File: config.mk
export PLATFORM = asap7
export DESIGN_NAME = alu_arbiter
export DESIGN_NICKNAME = d
export VERILOG_FILES = /design/src/rtl/alu_arbiter.sv
export SDC_FILE = /design/constraint.sdc
export NUM_CORES = 1
export LEC_CHECK = 0
export ABC_AREA = 1
export BUFFER_PORTS_ARGS = -buffer_cell BUFx4_ASAP7_75t_R
export CORE_ASPECT_RATIO = 1.1
export CORE_MARGIN = 1
export CORE_UTILIZATION = 55
export CORNER = TC
export DETAILED_ROUTE_END_ITERATION = 10
export PLACE_DENSITY = 0.9
export RECOVER_POWER = 25
export SLEW_MARGIN = 20
export SYNTH_ARGS = -nofsm -noshare
export SYNTH_HDL_FRONTEND = slang
export SYNTH_SLANG_ARGS = --single-unit
File: constraint.sdc
# times in ps, capacitances in fF
create_clock -name clk -period 500 [get_ports clk]
set_input_delay 50 -clock clk [delete_from_list [all_inputs] [get_ports clk]]
set_output_delay 50 -clock clk [all_outputs]
set_load 1 [all_outputs]
File: src/rtl/alu_arbiter.sv
`default_nettype none
// ============================================================================
// alu_arbiter : round-robin front end sharing one combinational ALU between
//               two requesters (IDLE -> EXEC -> RESP per operation).
// Option      : define ALU_ARB_FLAGS_EN to register and return the ALU flags.
// Revision    : 1.0
// ============================================================================
module alu_arbiter #(
  parameter int N = 32
) (
  input  logic           clk,
  input  logic           rst_n,
  input  logic [1:0]     req_valid,
  output logic [1:0]     req_ready,
  input  logic [2*N-1:0] req_a,
  input  logic [2*N-1:0] req_b,
  input  logic [7:0]     req_ctrl,
  output logic [N-1:0]   alu_a,
  output logic [N-1:0]   alu_b,
  output logic [3:0]     alu_ctrl,
  input  logic [N-1:0]   alu_result,
  input  logic [3:0]     alu_flags,
  output logic           rsp_valid,
  input  logic           rsp_ready,
  output logic           rsp_id,
  output logic [N-1:0]   rsp_result,
  output logic [3:0]     rsp_flags
);

  localparam logic [1:0] c_st_idle = 2'd0;
  localparam logic [1:0] c_st_exec = 2'd1;
  localparam logic [1:0] c_st_resp = 2'd2;

  logic [1:0]   r_state;
  logic [1:0]   w_state_nxt;
  logic         r_last;
  logic         w_grant_any;
  logic         w_grant_id;
  logic         w_accept;
  logic [N-1:0] r_a;
  logic [N-1:0] r_b;
  logic [3:0]   r_ctrl;
  logic         r_id;
  logic [N-1:0] r_result;

  // With both requesting, the one not served last wins.
  assign w_grant_any = |req_valid;
  assign w_grant_id  = (req_valid == 2'b11) ? ~r_last : req_valid[1];
  assign w_accept    = (r_state == c_st_idle) && w_grant_any;

  always_ff @(posedge clk or negedge rst_n) begin
    if (!rst_n) begin
      r_state <= c_st_idle;
    end else begin
      r_state <= w_state_nxt;
    end
  end

  always_comb begin
    w_state_nxt = r_state;
    case (r_state)
      c_st_idle: if (w_grant_any) w_state_nxt = c_st_exec;
      c_st_exec: w_state_nxt = c_st_resp;
      c_st_resp: if (rsp_ready) w_state_nxt = c_st_idle;
      default:   w_state_nxt = c_st_idle;
    endcase
  end

  // req_ready is the only input-dependent output, so it is gated by reset too.
  always_comb begin
    req_ready = 2'b00;
    alu_a     = '0;
    alu_b     = '0;
    alu_ctrl  = 4'b0000;
    rsp_valid = 1'b0;
    case (r_state)
      c_st_idle: begin
        if (rst_n && w_grant_any) req_ready = 2'b01 << w_grant_id;
      end
      c_st_exec: begin
        alu_a    = r_a;
        alu_b    = r_b;
        alu_ctrl = r_ctrl;
      end
      c_st_resp: rsp_valid = 1'b1;
      default:   rsp_valid = 1'b0;
    endcase
  end

  always_ff @(posedge clk or negedge rst_n) begin
    if (!rst_n) begin
      r_a    <= '0;
      r_b    <= '0;
      r_ctrl <= 4'b0000;
      r_id   <= 1'b0;
      r_last <= 1'b1;
    end else if (w_accept) begin
      r_a    <= w_grant_id ? req_a[2*N-1:N] : req_a[N-1:0];
      r_b    <= w_grant_id ? req_b[2*N-1:N] : req_b[N-1:0];
      r_ctrl <= w_grant_id ? req_ctrl[7:4]  : req_ctrl[3:0];
      r_id   <= w_grant_id;
      r_last <= w_grant_id;
    end
  end

  always_ff @(posedge clk or negedge rst_n) begin
    if (!rst_n) begin
      r_result <= '0;
    end else if (r_state == c_st_exec) begin
      r_result <= alu_result;
    end
  end

  assign rsp_id     = r_id;
  assign rsp_result = r_result;

`ifdef ALU_ARB_FLAGS_EN
  logic [3:0] r_flags;

  always_ff @(posedge clk or negedge rst_n) begin
    if (!rst_n) begin
      r_flags <= 4'b0000;
    end else if (r_state == c_st_exec) begin
      r_flags <= alu_flags;
    end
  end

  assign rsp_flags = r_flags;
`else
  logic w_unused_flags;

  assign w_unused_flags = ^alu_flags;
  assign rsp_flags      = 4'b0000;
`endif

endmodule
`default_nettype wire
---- After elaboration in Yosys (flattened, before gate mapping) ----
Index checks and enable logic that the tools add are counted.
storage, ports and cells
  output and inout port bits .............. 108
  register bits after elaboration ......... 104
  logic and storage cells ................. 32
  input bits .............................. 177
operators by class
  muxes and demuxes ....................... 13
  reductions and logical operators ........ 5
  eq/ne operators ......................... 5
  bitwise logic cells ..................... 1
  shift operators ......................... 1
operators with widths
  cell                                                                    count
  32-bit two-way mux                                                      4
  2-bit two-way mux                                                       4
  4-bit two-way mux                                                       2
  2-bit one-hot mux with 3 select lines                                   1
  2-bit equality test (second input constant)                             2
  2-bit inequality test (second input constant)                           2
  2-bit by 1-bit equality test with 1-bit output (second input constant)  1
  1-bit logical AND                                                       2
  2-bit zero test                                                         1
  1-bit two-way mux                                                       2
  2-bit AND reduction                                                     1
  2-bit OR reduction                                                      1
  1-bit by 1-bit << shifter with 2-bit output (first input constant)      1
  1-bit inverter                                                          1

---- Longest topological paths before layout ----
Gate-level depths: netlist of the first run.
  depth after elaboration ................. 5
  depth in mapped cells ................... 8
  depth with buffers taken out ............ 5

---- Worst setup path after synthesis of the first run ----
No wires, ideal clock.
  kind .................................... register to output
  start ................................... register r_last
  end ..................................... output port req_ready[0]
  arrival time ............................ 190.3 ps
  buffers on the path ..................... 3
  data required time ...................... 450.0 ps
  path slack .............................. 259.7 ps
  stages on the path, launching flop included .. 8
  path through ............................ DFFASRHQNx1 INVx1 AOI21x1 BUFx6f INVx3 BUFx6f BUFx12f AND3x1
between the ends
  cells in the longest elaborated chain, start to end .. 5
RTL lines
  element                                      RTL line  RTL
  start, declared                              36        logic r_last;
  start signal, assigned                       102       r_last <= w_grant_id;
  1-bit inverter                               48        assign w_grant_id = (req_valid == 2'b11) ? ~r_last : req_valid[1];
  1-bit two-way mux                            48
  1-bit by 1-bit << shifter with 2-bit output  78        if (rst_n && w_grant_any) req_ready = 2'b01 << w_grant_id;
  2-bit two-way mux                            78
  2-bit two-way mux                            76        case (r_state)
  end, declared                                14        output logic [1:0] req_ready,
No other way between the ends.

---- Worst setup path after layout of the first run ----
  start ................................... register r_state[1]
  end ..................................... output port alu_a[20]
between the ends
  cells in the longest elaborated chain, start to end .. 2
RTL lines
  element                                         RTL line  RTL
  start, declared                                 34        logic [1:0] r_state;
  start signal, assigned                          53        r_state <= c_st_idle;
  start signal, assigned                          55        r_state <= w_state_nxt;
  2-bit by 1-bit equality test with 1-bit output  76
  32-bit two-way mux                              76
  end, declared                                   18        output logic [N-1:0] alu_a,
No other way between the ends.

==> out/results.ini, run 1 <==
[finish]
area_taken_by_multi_input_logic_gates_sq_um=42.69
antennaDiodeCount=0
sequential_cell_area_sq_um=39.42
areaGrowthSynthToFinish_pct=36.09
final_layout_size_suffix_gt1_frac=0.3064
fill_cells=862
finish.instance_area_sq_um=126.8
layout.nets=1223
fin_util=0.7595

[detailed_routing]
drt-total-wl_um=2258
routedWlPerCell_um=1.962
via_per_inst=6.391
detail_route.first_pass.iterations=3
detail_route.wirelength.m2_um=671
m3RoutedLength_um=1050
detail_route.drc_violations=0
drt_initial_violations=189
drtAntennaViolNets=0
dr_total_vias=7356
m4WireLength_um=314

[clock_tree]
cts_setup_buffers=0
tritoncts=built
clkSlewWorstSetupHoldPaths_ps=33
clock_h_tree_levels=3
clk_root_buffer_cell=BUFx4
cts_repair_resize_count=0
clk_path_buf_depth=2
numClockSinks=104
worstSkewPairLatency_ps=68
tritoncts_buffer_count=9

[synthesis]
yosys.cell_count.top_type=OAI21x1
yosysTopAreaCellShare=0.4232
synth_cell_types=20
synth-warning-count=1
synth_seq_area_share=0.4232
synth_area_per_cell_sq_um=0.1356
postSynth.topFlopCell=DFFASRHQNx1
synth_seq_cells=104
post_synth_instance_area_sq_um=93.17
yosys-top-cells-count=OAI21x1 (206), NOR2x1 (137), DFFASRHQNx1 (104)
synth_area_leaders=DFFASRHQNx1 (42%), OAI21x1 (26%), NOR2x1 (13%)
yosysTopAreaCell=DFFASRHQNx1
post_synth_inst_count=687
synth_async_sr_flop_share=1.000

[timing]
worst_setup_skew_after_layout_ps=4.696
timing.final.ws_setup_ps=105.4
grt_setup_unrepaired=no
timing.final.max_slew_violations=0
timing_hold_violations_final=0
min_cycle_time_layout_ps=394.6
post-route-period-util=0.7892
setup-violations-final=0
max-slew-margin-rel=0.2516
tightest_slew_ps=239.5
fmax_mhz=2534
timing.setup.tns_ps=0

[critical_path]
worstPathCellList=NAND2x1, BUFx3, NOR2x1, BUFx4
timing.setup.critical_path_class=register to output pin
worstSetupStartpointType=register
worst_ep_arrival_time_ps=345
path_max_fanout=41
critPathRequiredTime_ps=450
critical-path-top-delay-family=buffers and inverters
crit_slowest_cell=DFFASRHQNx1
rr_worst_depth=6
r2r-end=r_a[23]
timing.critical_path.slowest_cell_delay_ps=80
crit-reg2reg-launch=r_state[1]
r2r_setup_slack_ps=187
critPathBufInv=2
end_kind=output pin

[power_and_ir_drop]
power_report.internal_total_mw=0.8420
max-vdd-ir-drop_uv=4203
net_switching_mw=0.6552
total_leakage_power_nw=92.52
combPwrFrac=0.579
sequentialPowerShare=0.333
clock_share_of_power=0.088
powerDensity_nw_per_um2=11810
power.share.switching=0.4376

[placement]
port-buffer-count=276
post-dp-hpwl_um=1658
routabilityCongestion=0.5698
pre_cts_ws_ps=200.3
dpl_cell_area_sq_um=124.0

[outcome]
outcome=complete, no violations

[grt]
grt_remaining_overflow=0
grt_max_usage_layer=M2
groute.layer.m2.usage=0.2458
grt_use_m3=0.2302
first_global_vias=6886
globalRouteTotalUtil=0.1217
global_route_m4_utilization=0.05362
grt_start_max_net_pins=71
grt_pass1_wl_um=3495

[hold_path]
min_from=req_a[60]
hold-path-endpoint=r_a[28]
whs_path_depth=3
hold_class=primary input to register

[floorplanning]
die_x_um=14.41
die_area_sq_um=225.5
std_cell_rows=50
die_h_um=15.65
floorplan.initialDensity=0.5581
coreArea_sq_um=166.9
io_pins=285

[run]
cap_viol_max_count=0

metrics by stage:
step                hold slack (ps)  cells  power, mW
floorplan                     23.33    793      1.165
global placement              57.11   1123      1.362
detailed placement            57.17   1123      1.373
CTS                           1.921   1140      1.499
global route               0.006328   1151      1.557
finish                        3.472   1151      1.497
logic make-up (layout without fill, tap and decap cells):
| kind of cell | after synthesis | in the layout | synth area share |
|---|---|---|---|
| AOI/OAI and AO/OA | 239 | 239 | 0.2892 |
| buffers and inverters | 164 | 422 | 0.1177 |
| DFF | 104 | 104 | 0.4232 |
| other | 2 | 108 | 0.0009390 |
| and+or+nand+nor | 178 | 178 | 0.1690 |
power by group through the flow:
stage               logic, mW  registers, mW  clock network (mW)
floorplan               0.665          0.500                   0
global placement        0.858          0.504                   0
detailed placement      0.865          0.507                   0
CTS                     0.868          0.499               0.133
global route            0.913          0.505               0.140
finish                  0.867          0.498               0.132
tightest hold or removal path, stage by stage:
cell     delay [ps]
BUFx4            22
NOR2x1           12
OAI21x1           9
cell type report:
cell class | count | share of cell area
clock buffer | 9 | 0.007245
inverter | 105 | 0.03657
tap | 100 | 0.02300
sequential | 104 | 0.3109
timing repair buffer | 301 | 0.2399
clock inverter | 7 | 0.008395
tie | 108 | 0.03726
multi-input combinational | 417 | 0.3367
worst max-delay path by stage:
stage                   end  slack (ps)  depth (start not counted)         start
2_1_floorplan  req_ready[0]         260                          7        r_last
3_3_place_gp       alu_a[8]         201                          4    r_state[1]
3_5_place_dp         r_b[7]         200                          7  req_valid[1]
4_1_cts           alu_b[24]         122                          4    r_state[1]
5_1_grt           alu_a[14]         101                          4    r_state[1]
6_report          alu_a[20]         105                          4    r_state[1]
registers in the layout, summed over array words and instances, names as in the netlist:
register	count
r_a	32
r_b	32
r_ctrl	4
r_last	1
r_state	2
rsp_id	1
rsp_result	32
cells in the final DEF, fill, tap and decap left out:
| cell type | n |
|---|---|
| AND3x1 | 34 |
| AO21x1 | 32 |
| AOI21x1 | 1 |
| BUFx2 | 15 |
| BUFx3 | 6 |
| BUFx4 | 284 |
| BUFx6f | 5 |
| CKINVDCx5p33 | 2 |
| DFFASRHQNx1 | 104 |
| INVx1 | 103 |
| INVx2 | 1 |
| INVx3 | 3 |
| INVx4 | 2 |
| INVx5 | 1 |
| NAND2x1 | 3 |
| NAND2x2 | 1 |
| NOR2x1 | 137 |
| NOR2x2 | 2 |
| OAI21x1 | 206 |
| OR3x1 | 1 |
| TIEHIx1 | 104 |
| TIELOx1 | 4 |
metal layers:
metal / part of all wire / up-vias
M1: - / 2782
M2: 0.30 / 3793
M3: 0.47 / 594
M4: 0.14 / 187
M5: 0.098 / 0
M6: 0 / 0
M7: 0 / -
timing repair:
action                                  4_1_cts  5_1_grt
endpoints found under the setup margin        0        0
hold buffers                                  1       11
hold endpoints to repair                     10       10
(Power assumes the default switching activity.)
==> run 2: changes to the inputs <==
--- a/config.mk
+++ b/config.mk
@@ -9,10 +9,10 @@
 export BUFFER_PORTS_ARGS = -buffer_cell BUFx4_ASAP7_75t_R
 export CORE_ASPECT_RATIO = 1.1
 export CORE_MARGIN = 1
-export CORE_UTILIZATION = 55
+export CORE_UTILIZATION = 51
 export CORNER = TC
 export DETAILED_ROUTE_END_ITERATION = 10
-export PLACE_DENSITY = 0.9
+export PLACE_DENSITY = 0.85
 export RECOVER_POWER = 25
 export SLEW_MARGIN = 20
 export SYNTH_ARGS = -nofsm -noshare
==> constraint.sdc (replaced) <==
# times in ps, capacitances in fF
create_clock -name clk -period 385 [get_ports clk]
set_input_delay 38.5 -clock clk [delete_from_list [all_inputs] [get_ports clk]]
set_output_delay 38.5 -clock clk [all_outputs]
set_load 1 [all_outputs]
==> out/results.ini, run 2 (synthesized netlist as in run 1, its figures left out) <==
[hold_path]
hold_class=primary input to register  ; unchanged
whs_path_depth=3  ; unchanged

[power_and_ir_drop]
max-vdd-ir-drop_uv=6569  ; was 4203 uV
powerDensity_nw_per_um2=15430  ; was 11,810 nW/um^2
total_leakage_power_nw=102.9  ; was 92.52 nW
post-layout-total-power_mw=2.122  ; was 1.497 mW

[critical_path]
worstSetupStartpointType=register  ; unchanged
worstPathCellList=NAND2x1, BUFx8, NOR2x1, BUFx4  ; was NAND2x1, BUFx3, NOR2x1, BUFx4
critPathRequiredTime_ps=347  ; was 450 ps
path_max_fanout=75  ; was 41
r2r_setup_slack_ps=82  ; was 187 ps
timing.setup.critical_path_class=register to output pin  ; unchanged
worst_ep_arrival_time_ps=332  ; was 345 ps
rr_worst_depth=6  ; unchanged
end_kind=output pin  ; unchanged
crit_slowest_cell=DFFASRHQNx1  ; unchanged
timing.critical_path.slowest_cell_delay_ps=73  ; was 80 ps

[placement]
port-buffer-count=276  ; unchanged
pre_cts_ws_ps=107.4  ; was 200.3 ps
dpl_cell_area_sq_um=124.5  ; was 124.0 sq um
post-dp-hpwl_um=1634  ; was 1658 um
routabilityCongestion=0.5759  ; was 0.5698
dpl_cells=1129  ; was 1,123

[timing]
tightest_slew_ps=258.7  ; was 239.5 ps
worst_setup_skew_after_layout_ps=4.680  ; was 4.696 ps
fmax_mhz=2701
min_cycle_time_layout_ps=370.2
timing.final.ws_setup_ps=14.76  ; was 105.4 ps
timing.setup.tns_ps=0  ; unchanged
timing_hold_violations_final=0  ; unchanged
post-route-period-util=0.9617
timing.final.max_slew_violations=0  ; unchanged
grt_setup_unrepaired=no  ; unchanged
max-slew-margin-rel=0.1917  ; was 0.2516
setup-violations-final=0  ; unchanged

[clock_tree]
tritoncts=built  ; unchanged
clock_h_tree_levels=3  ; unchanged
worstSkewPairLatency_ps=68  ; about the same
clk_path_buf_depth=2  ; unchanged
tritoncts_buffer_count=9  ; unchanged
clkSlewWorstSetupHoldPaths_ps=36  ; was 33 ps
numClockSinks=104  ; unchanged
clk_root_buffer_cell=BUFx4  ; unchanged

[detailed_routing]
routedWlPerCell_um=1.883  ; was 1.962 um
detail_route.drc_violations=0  ; unchanged
drt_initial_violations=192  ; was 189
drt-total-wl_um=2441  ; was 2258 um
detail_route.first_pass.iterations=3  ; unchanged
drtAntennaViolNets=0  ; unchanged
via_per_inst=6.247  ; was 6.391
dr_total_vias=8096  ; was 7,356

[floorplanning]
floorplan.initialDensity=0.5163  ; was 0.5581
die_area_sq_um=240.8  ; was 225.5 sq um
die_h_um=16.18  ; was 15.65 um
std_cell_rows=52  ; was 50
die_x_um=14.89  ; was 14.41 um
io_pins=285  ; unchanged
coreArea_sq_um=180.4  ; was 166.9 sq um

[finish]
mostFrequentLayoutCells=BUFx4 (285), OAI21x1 (206), BUFx2 (151), NOR2x1 (137)  ; was BUFx4 (284), OAI21x1 (206), NOR2x1 (137), DFFASRHQNx1 (104), TIEHIx1 (104)
sequential_cell_area_sq_um=39.42  ; unchanged
area_taken_by_multi_input_logic_gates_sq_um=42.69  ; unchanged
post_layout_nonfiller_instances=1296  ; was 1,151
finish.instance_area_sq_um=137.5  ; was 126.8 sq um
layout.nets=1364  ; was 1,223
areaGrowthSynthToFinish_pct=47.64  ; was 36.09%
fill_cells=846  ; was 862
mostFrequentLayoutCell=BUFx4  ; unchanged
antennaDiodeCount=0  ; unchanged
final_layout_size_suffix_gt1_frac=0.3884  ; was 0.3064

[grt]
grt_start_max_net_pins=76  ; was 71
first_global_vias=7612  ; was 6,886
grt_remaining_overflow=0  ; unchanged
globalRouteTotalUtil=0.1246  ; was 0.1217
grt_pass1_wl_um=3876  ; was 3495 um

[run]
cap_viol_max_count=0  ; unchanged

[outcome]
outcome=complete, no violations  ; unchanged

[run 2: changes by cell type in the layout (fill, tap and decap cells not counted), sizes merged]
cell  delta
BUF    +141
[run 2: worst paths after layout]
| check | start | end |
|---|---|---|
| min in group asynchronous | rst_n | r_b[5] |
| hold reg to reg | rsp_id | rsp_id |
| setup / recovery | r_state[1] | alu_a[12] |
| setup reg to reg | r_state[1] | r_b[23] |
| max in group asynchronous | rst_n | r_state[0] |
| hold / removal | alu_result[16] | rsp_result[16] |
[run 2: area by class of cell]
class / instances / area share
well taps: 104 / 0.02205
tie cells: 108 / 0.03434
clock inverters: 7 / 0.008692
clock buffers: 9 / 0.006678
repair buffers: 442 / 0.2975
inverters: 105 / 0.03371
multi-input cells: 417 / 0.3104
flip-flops and latches: 104 / 0.2866
[run 2: per-stage QoR]
| stage | util | hold WS [ps] |
|---|---|---|
| after floorplan | - | 11.83 |
| after global placement | 0.6897 | 46.51 |
| after detailed placement | 0.6897 | 46.09 |
| after CTS | 0.7576 | 0.3521 |
| after global routing | 0.7623 | 0.2016 |
| final | 0.7623 | 3.376 |
[run 2: layer usage]
| metal | global-route usage | routed length, um | up-vias |
|---|---|---|---|
| M5 | 0.05596 | 180 | 4 |
| M6 | 0 | 0 | 0 |
| M2 | 0.2688 | 760 | 4195 |
| M7 | 0 | 0 | - |
| M4 | 0.05122 | 350 | 174 |
| M3 | 0.2394 | 1149 | 659 |
| M1 | - | - | 3064 |
[run 2: worst max-delay path: cells and delay by family, from the launching register on]
family,cells,cell delay (ps)
buffers and inverters,2,78
DFF,1,73
and+or+nand+nor,2,54
[run 2: where the power goes]
group          leakage (nW)  total [mW]  internal [mW]  switching [mW]
combinational          82.9        1.30          0.612           0.685
sequential             17.9       0.645          0.552          0.0927
clock                  2.04       0.180         0.0553           0.125
total                   103        2.12           1.22           0.902
[run 2: repair_timing]
| action | in CTS | in global routing |
|---|---|---|
| setup buffers | 0 | 2 |
| resized for setup | 0 | 1 |
| endpoints found under the setup margin | 0 | 15 |
| hold endpoints to repair | 80 | 10 |
| hold buffers | 139 | 10 |
==> run 3: changes to the inputs <==
--- a/config.mk
+++ b/config.mk
@@ -9,10 +9,11 @@
 export BUFFER_PORTS_ARGS = -buffer_cell BUFx4_ASAP7_75t_R
 export CORE_ASPECT_RATIO = 1.1
 export CORE_MARGIN = 1
-export CORE_UTILIZATION = 51
+export CORE_UTILIZATION = 52
 export CORNER = TC
+export CTS_BUF_LIST = BUFx4_ASAP7_75t_R BUFx8_ASAP7_75t_R
 export DETAILED_ROUTE_END_ITERATION = 10
-export PLACE_DENSITY = 0.85
+export PLACE_DENSITY = 0.86
 export RECOVER_POWER = 25
 export SLEW_MARGIN = 20
 export SYNTH_ARGS = -nofsm -noshare
==> out/results.ini, run 3 (synthesized netlist as in run 1, its figures left out) <==
[grt]
grt_pass1_wl_um=3860  ; was 3876 um
grt_max_usage_layer=M2  ; unchanged
grt_start_max_net_pins=79  ; was 76
globalRouteTotalUtil=0.1271  ; was 0.1246
groute.layer.m2.usage=0.2634  ; was 0.2688
grt_use_m3=0.2491  ; was 0.2394
global_route_m4_utilization=0.05336  ; was 0.05122
first_global_vias=7854  ; was 7,612
grt_remaining_overflow=0  ; unchanged

[finish]
mostFrequentLayoutCell=BUFx4  ; unchanged
mostFrequentLayoutCells=BUFx4 (284), OAI21x1 (206), BUFx2 (142), NOR2x1 (137)  ; was BUFx4 (285), OAI21x1 (206), BUFx2 (151), NOR2x1 (137)
antennaDiodeCount=0  ; unchanged
final_layout_size_suffix_gt1_frac=0.3822  ; was 0.3884
layout.nets=1352  ; was 1,364
areaGrowthSynthToFinish_pct=46.51  ; was 47.64%

[critical_path]
critical-path-top-delay-family=buffers and inverters  ; unchanged
timing.setup.critical_path_class=register to output pin  ; unchanged
crit_slowest_cell=DFFASRHQNx1  ; unchanged
critPathBufInv=2  ; unchanged
path_max_fanout=78  ; was 75
crit_start=r_state[1]  ; unchanged
end_kind=output pin  ; unchanged
critPathRequiredTime_ps=347  ; about the same
timing.critical_path.slowest_cell_delay_ps=80  ; was 73 ps
worst_ep_arrival_time_ps=330  ; was 332 ps
worstPathCellList=NAND2x1, BUFx6f, NOR2x1, BUFx4  ; was NAND2x1, BUFx8, NOR2x1, BUFx4
worstSetupStartpointType=register  ; unchanged
crit-reg2reg-launch=r_state[1]  ; unchanged

[detailed_routing]
drt_initial_violations=167  ; was 192
routedWlPerCell_um=1.890  ; was 1.883 um
drt-total-wl_um=2423  ; was 2441 um
via_per_inst=6.178  ; was 6.247
detail_route.first_pass.iterations=4  ; was 3
dr_total_vias=7920  ; was 8,096
drtAntennaViolNets=0  ; unchanged
detail_route.drc_violations=0  ; unchanged

[timing]
min_cycle_time_layout_ps=368.2  ; was 370.2 ps
fmax_mhz=2716  ; was 2701 MHz
timing.setup.tns_ps=0  ; unchanged
worst_setup_skew_after_layout_ps=3.933  ; was 4.680 ps
max-slew-margin-rel=0.3206  ; was 0.1917
timing.final.max_slew_violations=0  ; unchanged
hold_ws_ps=5.657  ; was 3.376 ps
timing_hold_violations_final=0  ; unchanged
post-route-period-util=0.9564  ; was 0.9617
setup-violations-final=0  ; unchanged
tightest_slew_ps=217.4  ; was 258.7 ps
grt_setup_unrepaired=no  ; unchanged

[clock_tree]
clkSlewWorstSetupHoldPaths_ps=34  ; was 36 ps
clk_root_buffer_cell=BUFx4  ; unchanged
tritoncts_buffer_count=9  ; unchanged
numClockSinks=104  ; unchanged
tritoncts=built  ; unchanged
clk_path_buf_depth=2  ; unchanged
clock_h_tree_levels=3  ; unchanged
worstSkewPairLatency_ps=66  ; was 68 ps

[floorplanning]
coreArea_sq_um=174.7  ; was 180.4 sq um
floorplan.initialDensity=0.5332  ; was 0.5163
io_pins=285  ; unchanged
die_area_sq_um=236.8  ; was 240.8 sq um
std_cell_rows=51  ; was 52
die_h_um=16.04  ; was 16.18 um
die_x_um=14.76  ; was 14.89 um

[power_and_ir_drop]
net_switching_mw=0.8951  ; was 0.9021 mW
total_leakage_power_nw=102.3  ; was 102.9 nW
power.share.switching=0.4226  ; was 0.4251
power_report.internal_total_mw=1.223  ; was 1.220 mW
max-vdd-ir-drop_uv=6846  ; was 6569 uV
combPwrFrac=0.616  ; was 0.611
sequentialPowerShare=0.306  ; was 0.304
clock_share_of_power=0.078  ; was 0.085
powerDensity_nw_per_um2=15520  ; was 15,430 nW/um^2

[placement]
post-dp-hpwl_um=1677  ; was 1634 um
routabilityCongestion=0.5788  ; was 0.5759
port-buffer-count=276  ; unchanged

[run]
cap_viol_max_count=0  ; unchanged

[hold_path]
min_from=alu_result[15]  ; was alu_result[16]
hold_class=primary input to register  ; unchanged

[outcome]
outcome=complete, no violations  ; unchanged

run 3: cell count changes in the layout (fill, tap and decap cells not counted), moves of 2 or more:
cell,previous run,this run
BUFx6f,6,8
BUFx2,151,142
BUFx3,8,4
INVx4,2,0
CKINVDCx6p67,2,0
INVx2,1,4
run 3: worst paths after layout:
| check | slack (ps) | cells past startpoint | end |
|---|---|---|---|
| worst max-delay path | 17 | 4 | alu_b[13] |
| worst min-delay path | 6 | 3 | rsp_result[15] |
| worst max register to register | 74 | 6 | r_a[17] |
| worst min register to register | 56 | 1 | r_last |
| max in group asynchronous | 188 | 4 | r_b[15] |
| min in group asynchronous | 37 | 3 | r_b[5] |
run 3: cell type report:
cell class | count | area (sq um)
tie | 108 | 4.724
fill | 864 | 38.24
sequential | 104 | 39.42
multi-input combinational | 417 | 42.69
clock buffer | 9 | 0.9185
timing repair buffer | 430 | 40.37
tap | 102 | 2.974
inverter | 105 | 4.636
clock inverter | 7 | 0.7582
run 3: worst register-to-register path, stage by stage (launching register included):
cell         delay, ps
DFFASRHQNx1         80
NAND2x2             29
BUFx6f              38
BUFx24              59
OAI21x1             59
OAI21x1             13
BUFx2               20
run 3: timing repair:
action                                  4_1_cts  5_1_grt
gates resized for setup                       0        0
setup buffers                                 0        0
hold buffers                                138        1
endpoints found under the setup margin        0        0
hold endpoints to repair                    108        3
run 3: power groups by stage:
stage	Combinational (mW)	Sequential (mW)	Clock, mW
2_1_floorplan	0.864	0.649	0
3_3_place_gp	1.12	0.655	0
3_5_place_dp	1.13	0.660	0
4_1_cts	1.28	0.649	0.164
5_1_grt	1.37	0.658	0.174
6_report	1.30	0.648	0.165
run 3: per-layer routing:
layer,vias to the layer above,wire (um)
M1,3040,-
M4,182,346
M7,-,0
M5,6,197
M6,2,1
M2,4098,706
M3,592,1172
run 3: through the flow:
step	instance area, sq um	power [mW]	setup slack [ps]	utilization	instances
floorplan	97.80	1.513	156.2	-	793
global placement	124.3	1.774	103.8	0.7114	1126
detailed placement	124.3	1.786	103.0	0.7114	1126
CTS	136.0	2.097	27.14	0.7786	1280
global route	136.5	2.203	5.009	0.7811	1282
finish	136.5	2.118	16.80	0.7811	1282
